$ cat config.mk
export PLATFORM = ihp-sg13g2
export DESIGN_NAME = cacheline_adaptor
export DESIGN_NICKNAME = d
export VERILOG_FILES = /design/src/rtl/cacheline_adaptor_pkg.sv /design/src/rtl/cacheline_adaptor.sv
export SDC_FILE = /design/constraint.sdc
export NUM_CORES = 1
export LEC_CHECK = 0
export ABC_AREA = 1
export BUFFER_PORTS_ARGS = -buffer_cell sg13g2_buf_4
export CORE_ASPECT_RATIO = 0.8
export CORE_UTILIZATION = 43
export CTS_BUF_LIST = sg13g2_buf_4 sg13g2_buf_8
export DETAILED_ROUTE_END_ITERATION = 12
export PLACE_DENSITY = 0.69
export SETUP_SLACK_MARGIN = 0.2
export SLEW_MARGIN = 30
export SYNTH_ARGS = -nofsm -noshare
export SYNTH_HDL_FRONTEND = slang
export SYNTH_SLANG_ARGS = --single-unit
$ cat constraint.sdc
create_clock -name clk -period 1.2 [get_ports clk]
set_input_delay 0.18 -clock clk [delete_from_list [all_inputs] [get_ports clk]]
set_output_delay 0.18 -clock clk [all_outputs]
set_load 0.01 [all_outputs]
$ cat src/rtl/cacheline_adaptor_pkg.sv
// Shared types and default widths for the cache line adaptor.
// Provides the adaptor FSM state type used by cacheline_adaptor.
package cache_types;

    localparam int unsigned DEFAULT_LINE_W = 256;
    localparam int unsigned DEFAULT_BEAT_W = 64;
    localparam int unsigned DEFAULT_ADDR_W = 32;

    typedef enum logic [1:0] {
        IDLE = 2'd0,
        RD   = 2'd1,
        WR   = 2'd2,
        DONE = 2'd3
    } adaptor_state_t;

endpackage

$ cat src/rtl/cacheline_adaptor.sv
// Bridges a single-transfer 256-bit cache line port to a 64-bit, 4-beat burst memory port.
// Optional watchdog: define LINE_ADAPTOR_TIMEOUT_EN to abort stalled bursts after TIMEOUT_CYC cycles.
module cacheline_adaptor
    import cache_types::*;
#(
    parameter int unsigned LINE_W      = DEFAULT_LINE_W,
    parameter int unsigned BEAT_W      = DEFAULT_BEAT_W,
    parameter int unsigned ADDR_W      = DEFAULT_ADDR_W,
    parameter int unsigned TIMEOUT_CYC = 1024
) (
    input  logic              clk,
    input  logic              rst_n,
    input  logic [LINE_W-1:0] line_i,
    output logic [LINE_W-1:0] line_o,
    input  logic [ADDR_W-1:0] address_i,
    input  logic              read_i,
    input  logic              write_i,
    output logic              resp_o,
    input  logic [BEAT_W-1:0] burst_i,
    output logic [BEAT_W-1:0] burst_o,
    output logic [ADDR_W-1:0] address_o,
    output logic              read_o,
    output logic              write_o,
    input  logic              resp_i,
    output logic              timeout_o
);

    localparam int unsigned BEATS = LINE_W / BEAT_W;

    adaptor_state_t    state;
    logic [1:0]        beat;
    logic [LINE_W-1:0] wr_line;
    logic [ADDR_W-1:0] addr_q;
    logic              busy;
    logic              last_beat;
    logic              timeout_hit;
    logic              unused_bits;

    assign busy      = (state == RD) || (state == WR);
    assign last_beat = (beat == 2'(BEATS - 1));

    // Outputs decode straight from state so an async reset drops read_o/write_o immediately.
    assign read_o    = (state == RD);
    assign write_o   = (state == WR);
    assign resp_o    = (state == DONE);
    assign address_o = addr_q;
    assign burst_o   = wr_line[beat*BEAT_W +: BEAT_W];

    assign unused_bits = ^{address_i[4:0], (TIMEOUT_CYC == 0)};

`ifdef LINE_ADAPTOR_TIMEOUT_EN
    localparam int unsigned TMO_W = $clog2(TIMEOUT_CYC + 1);

    logic [TMO_W-1:0] wd_cnt;
    logic             timeout_q;

    assign timeout_hit = busy && !resp_i && (wd_cnt == TMO_W'(TIMEOUT_CYC - 1));
    assign timeout_o   = timeout_q;

    // Counts stalled cycles only; any accepted beat restarts the window.
    always_ff @(posedge clk or negedge rst_n) begin
        if (!rst_n) begin
            wd_cnt    <= '0;
            timeout_q <= 1'b0;
        end else begin
            if (busy && !resp_i && !timeout_hit)
                wd_cnt <= wd_cnt + TMO_W'(1);
            else
                wd_cnt <= '0;
            if (timeout_hit)
                timeout_q <= 1'b1;
        end
    end
`else
    assign timeout_hit = 1'b0;
    assign timeout_o   = 1'b0;
`endif

    always_ff @(posedge clk or negedge rst_n) begin
        if (!rst_n) begin
            state   <= IDLE;
            beat    <= '0;
            wr_line <= '0;
            addr_q  <= '0;
            line_o  <= '0;
        end else begin
            case (state)
                IDLE: begin
                    beat <= '0;
                    if (write_i) begin
                        wr_line <= line_i;
                        addr_q  <= {address_i[ADDR_W-1:5], 5'b0};
                        state   <= WR;
                    end else if (read_i) begin
                        addr_q  <= {address_i[ADDR_W-1:5], 5'b0};
                        state   <= RD;
                    end
                end
                RD, WR: begin
                    if (resp_i) begin
                        if (state == RD)
                            line_o[beat*BEAT_W +: BEAT_W] <= burst_i;
                        beat <= last_beat ? 2'd0 : beat + 2'd1;
                        if (last_beat)
                            state <= DONE;
                    end else if (timeout_hit) begin
                        beat  <= '0;
                        state <= DONE;
                    end
                end
                DONE: begin
                    state <= IDLE;
                end
                default: begin
                    state <= IDLE;
                end
            endcase
        end
    end

endmodule

==> metrics.cfg, run 1 <==
[global_routing]
grt_pass1_vias = 20700
grt_pass1_wl_um = 184000
overflow = 0
grt_antenna_before_repair = 1
grt_max_degree = 17
track_usage_pct = 13.1

[clock_network]
h-tree-depth = 4
cts_buffers = 86
clockRootBuffer = buf_8
cts.clk_slew.worst_paths_ps = 30
clock_path_buffers = 3
cts.sinks = 543
clock_latency_ps = 380
cts_tree = done

[run_status]
violations = max-fanout violations, negative setup slack
status = finished with violations

[sta]
setup_viol = 258
max_freq_mhz = 650
min_period_ps = 1540
period_share_pct = 128
rsz0062_at_grt = yes
finClkSkew_ps = 18.8
slew_violations = 0
fin_ws_ps = -339
max_slew_margin_pct = 89.8
timing.hold.ws_ps = 78.2
tightest_slew_ps = 256
setup_tns_ps = -62030
drv_fanout = 1
finalHoldViolCount = 0

[floorplanning]
die_area_um2 = 125000
core_area_um2 = 99500
start_util_pct = 43.8
die_w_um = 391
rows = 74
pin_count = 713
dieHeight_um = 320
taps = 0

[setup_path]
r2r_slack_ps = -310
cp.depth = 9
cp_slowest_stage_delay_ps = 220
crit_slowest_cell = dfrbpq_2
cp.required_ps = 1020
regToRegStartpoint = beat[0]$_DFFE_PN0P_
path_max_fanout = 8
start_kind = flip-flop
worst_r2r_path_depth = 15
r2r-end = line_o[71]$_DFFE_PN0P_
critPathBufInv = 6
crit_start = beat[1]$_DFFE_PN0P_
crit_family = buffers and inverters
crit_end = burst_o[38]
end_kind = output pin
crit_arrival_ps = 1360
crit_chain = buf_2, nand2_2, inv_4, buf_16, buf_16, buf_1, a22oi_1, nand2_2, buf_4
crit_type = flip-flop to output pin

[power]
p_sw_mw = 22.1
clock_power_share_pct = 12.8
pwr-share-comb_pct = 39.0
pwr-share-seq_pct = 48.2
leakagePower_nw = 2800
powerDensity_nw_per_um2 = 1200
power_mw = 85.1
p_sw_share_pct = 26.0
vdd_drop_max_uv = 20300
p_int_mw = 63.0

[routing]
vias_per_cell = 6.39
wl_per_cell_um = 41.5
wirelength_metal2_um = 79200
drt_iter0_drc = 1700
route.metal4.wl_um = 10400
drtPass1Iterations = 5
dr_wl_metal3_um = 44500
top_layer_used = Metal5
postRouteWirelength_um = 134000
drc_errors = 0
postRouteAntennaNets = 0
via_count = 20600

[synth]
syn_area_um2 = 43600
yosys.area_share.simple_pct = 7.78
synth-seq-cells = 543
synth-seq-area-share_pct = 61.0
synth_cell_types = 24
synth_area_per_cell_um2 = 24.7
synth_comb_area_leader = multiplexers
synth_largest_area_cell = dfrbpq_1
synth_mux_area_share_pct = 11.8
synth_xor_area_share_pct = 0.0333
yosysWarnings = 1
yosysTopAreaCellShare_pct = 61.0
synth_compound_area_share_pct = 11.4
syn_inst = 1762
synthTopCellsByArea = dfrbpq_1 61%, mux2_1 12%, a21oi_2 7.5%

[final_layout]
drive_gt1_share_pct = 52.9
final_util_pct = 71.4
final_nets = 3573
syn2layout_area_growth_pct = 62.8
fill_cells = 3613

[job]
drv_cap = 0

[placement]
place.port_buffers = 701
dp_hpwl_um = 95300
dpl_worst_slack_ps = -222
gp_congestion = 0.523

[min_path]
hold_path_class = input port to flip-flop

==> tightest hold or removal path, stage by stage <==
cell and delay (ps):
buf_4 60, inv_1 100, a21oi_2 70
==> cell type report <==
cell class	instances	area (um2)	area share, %
multi-input combinational	1023	13900	19.6
tie	6	43.5	0.0613
clock buffer	98	2310	3.26
antenna	1	5.44	0.00767
timing repair buffer	1484	27600	38.9
clock inverter	1	18.1	0.0256
sequential	543	26600	37.5
inverter	72	426	0.601
==> stage by stage <==
stage,std cells,area (um2)
2_1_floorplan,1767,43700
3_3_place_gp,2667,54600
3_5_place_dp,2675,54700
4_1_cts,3162,67900
5_1_grt,3228,71000
6_report,3228,71000
==> sequential cells by signal (all words and copies together) (netlist names) <==
name / cells
line_o: 256
wr_line: 256
state: 2
beat: 2
address_o: 27
==> power groups by stage <==
stage	sequential (mW)	combinational [mW]	clock, mW
floorplan	40.4	11.7	0
global placement	40.6	24.2	0
detailed placement	40.8	24.6	0
CTS	40.7	30.5	10.8
global route	41.6	34.9	11.6
finish	41.0	33.2	10.9
==> cells in the mapped netlist (all sizes together) <==
cell	n
nor2b	2
a22oi	128
nand2	78
nor2	264
nand3	4
dfrbpq	543
nor3	1
mux2	283
buf	123
nand2b	1
tielo	1
o21ai	3
inv	72
xor2	1
a21oi	258
==> repair_timing <==
item                                    CTS  global route
setup buffers                           107            62
gates resized for setup                 520           212
pin swaps                                38            53
endpoints found under the hold margin   281             3
hold buffers                            281             3
cloned                                    0             0
endpoints found under the setup margin  565           610
==> layer usage <==
metal	up-vias	global-route usage [%]
Metal1	9485	-
Metal5	-	0
Metal2	10200	37.5
Metal4	10	1.63
Metal3	894	15.9
==> how the worst min path moves through the flow <==
stage / from / end / slack [ps] / depth (start not counted)
floorplan: rst_n / address_o[10]$_DFFE_PN0P_ / 280 / 0
global placement: line_o[242]$_DFFE_PN0P_ / line_o[242]$_DFFE_PN0P_ / 300 / 2
detailed placement: line_o[129]$_DFFE_PN0P_ / line_o[129]$_DFFE_PN0P_ / 300 / 2
CTS: line_i[87] / wr_line[87]$_DFFE_PN0P_ / 0.2 / 2
global route: burst_i[48] / line_o[112]$_DFFE_PN0P_ / 20 / 3
finish: burst_i[48] / line_o[240]$_DFFE_PN0P_ / 80 / 3
==> placed cells by master (no fill, tap or decap), drive strengths merged <==
cell type | netlist | final
a21oi | 258 | 258
a22oi | 128 | 128
antennanp | 0 | 1
buf | 123 | 1298
dfrbpq | 543 | 543
dlygate4sd3 | 0 | 284
inv | 72 | 73
mux2 | 283 | 283
nand2 | 78 | 78
nand2b | 1 | 1
nand3 | 4 | 4
nor2 | 264 | 264
nor2b | 2 | 2
nor3 | 1 | 1
o21ai | 3 | 3
tielo | 1 | 6
xor2 | 1 | 1
==> logic make-up (layout without fill, tap and decap cells) <==
group,count (synthesis),in the layout
DFF,543,543
AOI/OAI and AO/OA,389,389
and+or+nand+nor,350,350
muxes,283,283
buffers and inverters,195,1655
other,1,7
xor gates and xnor gates,1,1
Power figures use the tool's default switching activity.
==> run 2, diff against run 1 <==
Settings changed: RECOVER_POWER set to 25.
==> run 2 against run 1 <==
Effect of this change: the run still ends with max-fanout violations, negative setup slack unresolved; highest routed layer unchanged; global-route usage did not move; via count is 0.14% lower; largest cell class unchanged; wire length hardly changed; largest power group unchanged; critical endpoint is now burst_o[13]; setup slack lost 2.3 ps.
==> metrics.cfg, run 2 (synthesis gave the netlist of run 1 again) <==
[run_status]
status = finished with violations
violations = max-fanout violations, negative setup slack

[global_routing]
grt_pass1_wl_um = 184000
grt_antenna_before_repair = 1
overflow = 0
track_usage_pct = 13.1
grt_max_degree = 17
grt_pass1_vias = 20700

[sta]
min_period_ps = 1540
slew_violations = 0
setup_viol = 301
finClkSkew_ps = 22.9
rsz0062_at_grt = yes
setup_tns_ps = -64670
tightest_slew_ps = 307
fin_ws_ps = -342
period_share_pct = 128
drv_fanout = 1
max_slew_margin_pct = 87.7
max_freq_mhz = 649
finalHoldViolCount = 0

[routing]
drtPass1Iterations = 5
drt_iter0_drc = 1871
via_count = 20600
route.metal4.wl_um = 9750
dr_wl_metal3_um = 44700
postRouteAntennaNets = 0
drc_errors = 0
postRouteWirelength_um = 134000
wl_per_cell_um = 41.5
vias_per_cell = 6.38
wirelength_metal2_um = 79500

[setup_path]
crit_type = flip-flop to output pin
start_kind = flip-flop
crit_start = beat[0]$_DFFE_PN0P_
crit_arrival_ps = 1360
cp.required_ps = 1020
regToRegStartpoint = beat[0]$_DFFE_PN0P_
end_kind = output pin
path_max_fanout = 7

[clock_network]
clockRootBuffer = buf_8
cts_buffers = 86
cts_tree = done
cts.sinks = 543
h-tree-depth = 4
cts.clk_slew.worst_paths_ps = 30
clock_path_buffers = 3
clock_latency_ps = 380

[placement]
gp_congestion = 0.523
place.port_buffers = 701
place.detailed.instances = 2675
dpl_worst_slack_ps = -222
dp_hpwl_um = 95300

[floorplanning]
rows = 74
dieHeight_um = 320
taps = 0
core_area_um2 = 99500
die_w_um = 391
pin_count = 713
start_util_pct = 43.8
die_area_um2 = 125000

[final_layout]
syn2layout_area_growth_pct = 62.3
multi_input_area_um2 = 13900
drive_gt1_share_pct = 52.0
final_common_cell = buf_4
layout_common_cells = 688 x buf_4, 539 x dfrbpq_1, 284 x dlygate4sd3_1, 283 x mux2_1, 260 x nor2_2
fill_cells = 3646
final_nets = 3573
finalNonFillerCells = 3228
register_area_um2 = 26600

[power]
power_mw = 85.0
powerDensity_nw_per_um2 = 1200
vdd_drop_max_uv = 20300
leakagePower_nw = 2800

[job]
drv_cap = 0

[min_path]
worst_hold_startpoint = burst_i[48]
hold_path_class = input port to flip-flop

-- run 2: layout make-up --
cell class,count,share of cell area (%)
Antenna cell,1,0.00769
Clock inverter,1,0.0256
Timing Repair Buffer,1484,38.7
Multi-Input combinational cell,1023,19.7
Tie cell,6,0.0615
Inverter,72,0.603
Sequential cell,543,37.6
Clock buffer,98,3.27
-- run 2: final timing paths --
path | end | slack (ps) | cells past startpoint
max in group asynchronous | wr_line[26]$_DFFE_PN0P_ | -120 | 5
min in group asynchronous | line_o[185]$_DFFE_PN0P_ | 410 | 2
setup reg to reg | line_o[71]$_DFFE_PN0P_ | -300 | 15
hold reg to reg | line_o[243]$_DFFE_PN0P_ | 300 | 2
hold / removal | line_o[112]$_DFFE_PN0P_ | 80 | 3
setup / recovery | burst_o[13] | -340 | 8
-- run 2: per-layer routing --
metal / GRT usage (%) / share of wire, % / up-vias
Metal5: 0 / 0.040 / -
Metal1: - / - / 9471
Metal3: 15.9 / 33 / 873
Metal2: 37.5 / 59 / 10300
Metal4: 1.63 / 7.3 / 11
-- run 2: power breakdown --
| part | total [mW] | switching, mW | internal (mW) |
|---|---|---|---|
| logic | 33.2 | 13.0 | 20.2 |
| registers | 41.0 | 4.25 | 36.7 |
| clock network | 10.9 | 4.89 | 6.02 |
-- run 2: repair_timing --
item,in CTS,in global routing
pin swaps,38,53
setup buffers,107,62
endpoints found under the setup margin,565,610
cloned,0,0
hold buffers,281,3
endpoints found under the hold margin,281,3
resized for setup,520,212
-- run 2: metrics by stage --
stage	util (%)	hold WS, ps	area [um2]
after floorplan	-	277	43700
final	71.1	80.8	70800
after global routing	71.1	22.9	70800
after CTS	68.2	0.242	67900
after detailed placement	54.9	297	54700
after global placement	54.9	296	54600
-- run 2: critical path, cell delays in order, from the launching register on --
cell      delay, ps
dfrbpq_2        210
nand2_2          70
inv_4            40
buf_16           80
buf_16           80
buf_1            80
a22oi_1         200
nand2_2         120
buf_4           100
==> run 3, diff against run 2 <==
Settings changed: CORE_MARGIN set to 22, SKIP_CTS_REPAIR_TIMING set to 1.
==> run 3 against run 2 <==
Effect of this change: the run still ends with max-fanout violations, negative setup slack unresolved; final area fell by 5.1%; utilization fell by 4.5 points; first-iteration DRC count fell by 16%; combinational power fell by 8.4%; hold slack got worse by 13 ps; power fell by 3.6%; register-to-register slack barely moved; critical path type is now flip-flop to flip-flop.
==> metrics.cfg, run 3 (synthesis gave the netlist of run 1 again) <==
[run_status]
status = finished with violations
violations = max-fanout violations, negative setup slack

[floorplanning]
dieHeight_um = 329
die_w_um = 400
core_area_um2 = 101000
rows = 75
pin_count = 713
start_util_pct = 43.2
die_area_um2 = 132000
taps = 0

[routing]
drtPass1Iterations = 5
drc_errors = 0
drt_iter0_drc = 1575
via_count = 20100
postRouteAntennaNets = 0
dr_wl_metal3_um = 41800
route.metal4.wl_um = 7840
wirelength_metal2_um = 79600
vias_per_cell = 6.34
postRouteWirelength_um = 129000
wl_per_cell_um = 40.8

[sta]
tightest_slew_ps = 318
timing.hold.ws_ps = 67.8
max_freq_mhz = 667
max_slew_margin_pct = 87.3
finClkSkew_ps = 12.5
min_period_ps = 1500
fin_ws_ps = -299
drv_fanout = 1
slew_violations = 0
setup_viol = 227
period_share_pct = 125
rsz0062_at_grt = yes
finalHoldViolCount = 0

[power]
vdd_drop_max_uv = 34100
powerDensity_nw_per_um2 = 1220
leakagePower_nw = 2960

[final_layout]
layout_common_cells = 692 x buf_4, 539 x dfrbpq_1, 284 x dlygate4sd3_1, 283 x mux2_1, 251 x nor2_2
syn2layout_area_growth_pct = 54.0
drive_gt1_share_pct = 49.3
antenna_cells = 0
final_common_cell = buf_4
final_area_um2 = 67200
fill_cells = 4152
finalNonFillerCells = 3172
final_nets = 3518

[setup_path]
crit_arrival_ps = 1740
end_kind = flip-flop
start_kind = flip-flop
cp.required_ps = 1440
crit_type = flip-flop to flip-flop
path_max_fanout = 8

[placement]
dp_hpwl_um = 96800
place.port_buffers = 701
place_area_um2 = 54900
place.detailed.instances = 2663
gp_congestion = 0.517

[clock_network]
cts.clk_slew.worst_paths_ps = 30
cts_buffers = 85
clockRootBuffer = buf_8
cts_tree = done
clock_path_buffers = 3
clock_latency_ps = 370
h-tree-depth = 4
cts.sinks = 543

[global_routing]
grt_max_degree = 17
grt_pass1_wl_um = 163000
grt_antenna_before_repair = 0
grt_pass1_vias = 18600
overflow = 0
track_usage_pct = 11.1

[min_path]
hold_path_class = input port to flip-flop

[job]
drv_cap = 0

run 3: changes by cell type in the layout (fill, tap and decap cells not counted), sizes merged:
cell / delta
dlygate4sd2: -1
antennanp: -1
buf: -54
run 3: layout make-up:
cell class / count / area (um2) / area share [%]
Multi-Input combinational cell: 1023 / 13800 / 20.5
Inverter: 72 / 423 / 0.629
Clock buffer: 97 / 2290 / 3.41
Sequential cell: 543 / 26600 / 39.6
Timing Repair Buffer: 1430 / 24000 / 35.7
Tie cell: 6 / 43.5 / 0.0648
Clock inverter: 1 / 5.44 / 0.00810
run 3: critical path, cell delays in order, from the launching register on:
cell and delay (ps):
dfrbpq_2 210, inv_4 40, nor2_2 110, buf_1 110, buf_1 70, buf_1 60
buf_1 60, buf_1 60, buf_1 60, nor2b_2 110, buf_8 130, buf_16 100
buf_16 80, buf_16 70, nor2_2 30, a21oi_2 60
run 3: final timing paths:
check,start,to,slack [ps],cells after the start
setup / recovery,beat[0]$_DFFE_PN0P_,line_o[116]$_DFFE_PN0P_,-300,15
hold / removal,burst_i[5],line_o[5]$_DFFE_PN0P_,70,3
setup reg to reg,beat[0]$_DFFE_PN0P_,line_o[116]$_DFFE_PN0P_,-300,15
hold reg to reg,line_o[134]$_DFFE_PN0P_,line_o[134]$_DFFE_PN0P_,300,2
max in group asynchronous,rst_n,wr_line[194]$_DFFE_PN0P_,-90,5
min in group asynchronous,rst_n,wr_line[155]$_DFFE_PN0P_,460,2
run 3: report_power, final:
part           switching, mW  internal [mW]
registers               4.09           36.7
logic                   12.3           18.1
clock network           4.83           5.94
run 3: routing by layer:
metal | up-vias | share of wire, % | track usage (%)
Metal5 | - | 0.042 | 0
Metal4 | 12 | 6.1 | 0.755
Metal3 | 782 | 32 | 13.8
Metal2 | 9964 | 62 | 32.1
Metal1 | 9353 | - | -
run 3: through the flow:
stage	setup slack, ps	power, mW	util (%)	TNS [ps]
after floorplan	180	52.1	-	0
after global placement	-62.4	65.4	54.4	-438
after detailed placement	-418	66.0	54.4	-3520
after CTS	-482	76.6	56.7	-27000
after global routing	-418	84.8	66.6	-65110
final	-299	82.0	66.6	-40640
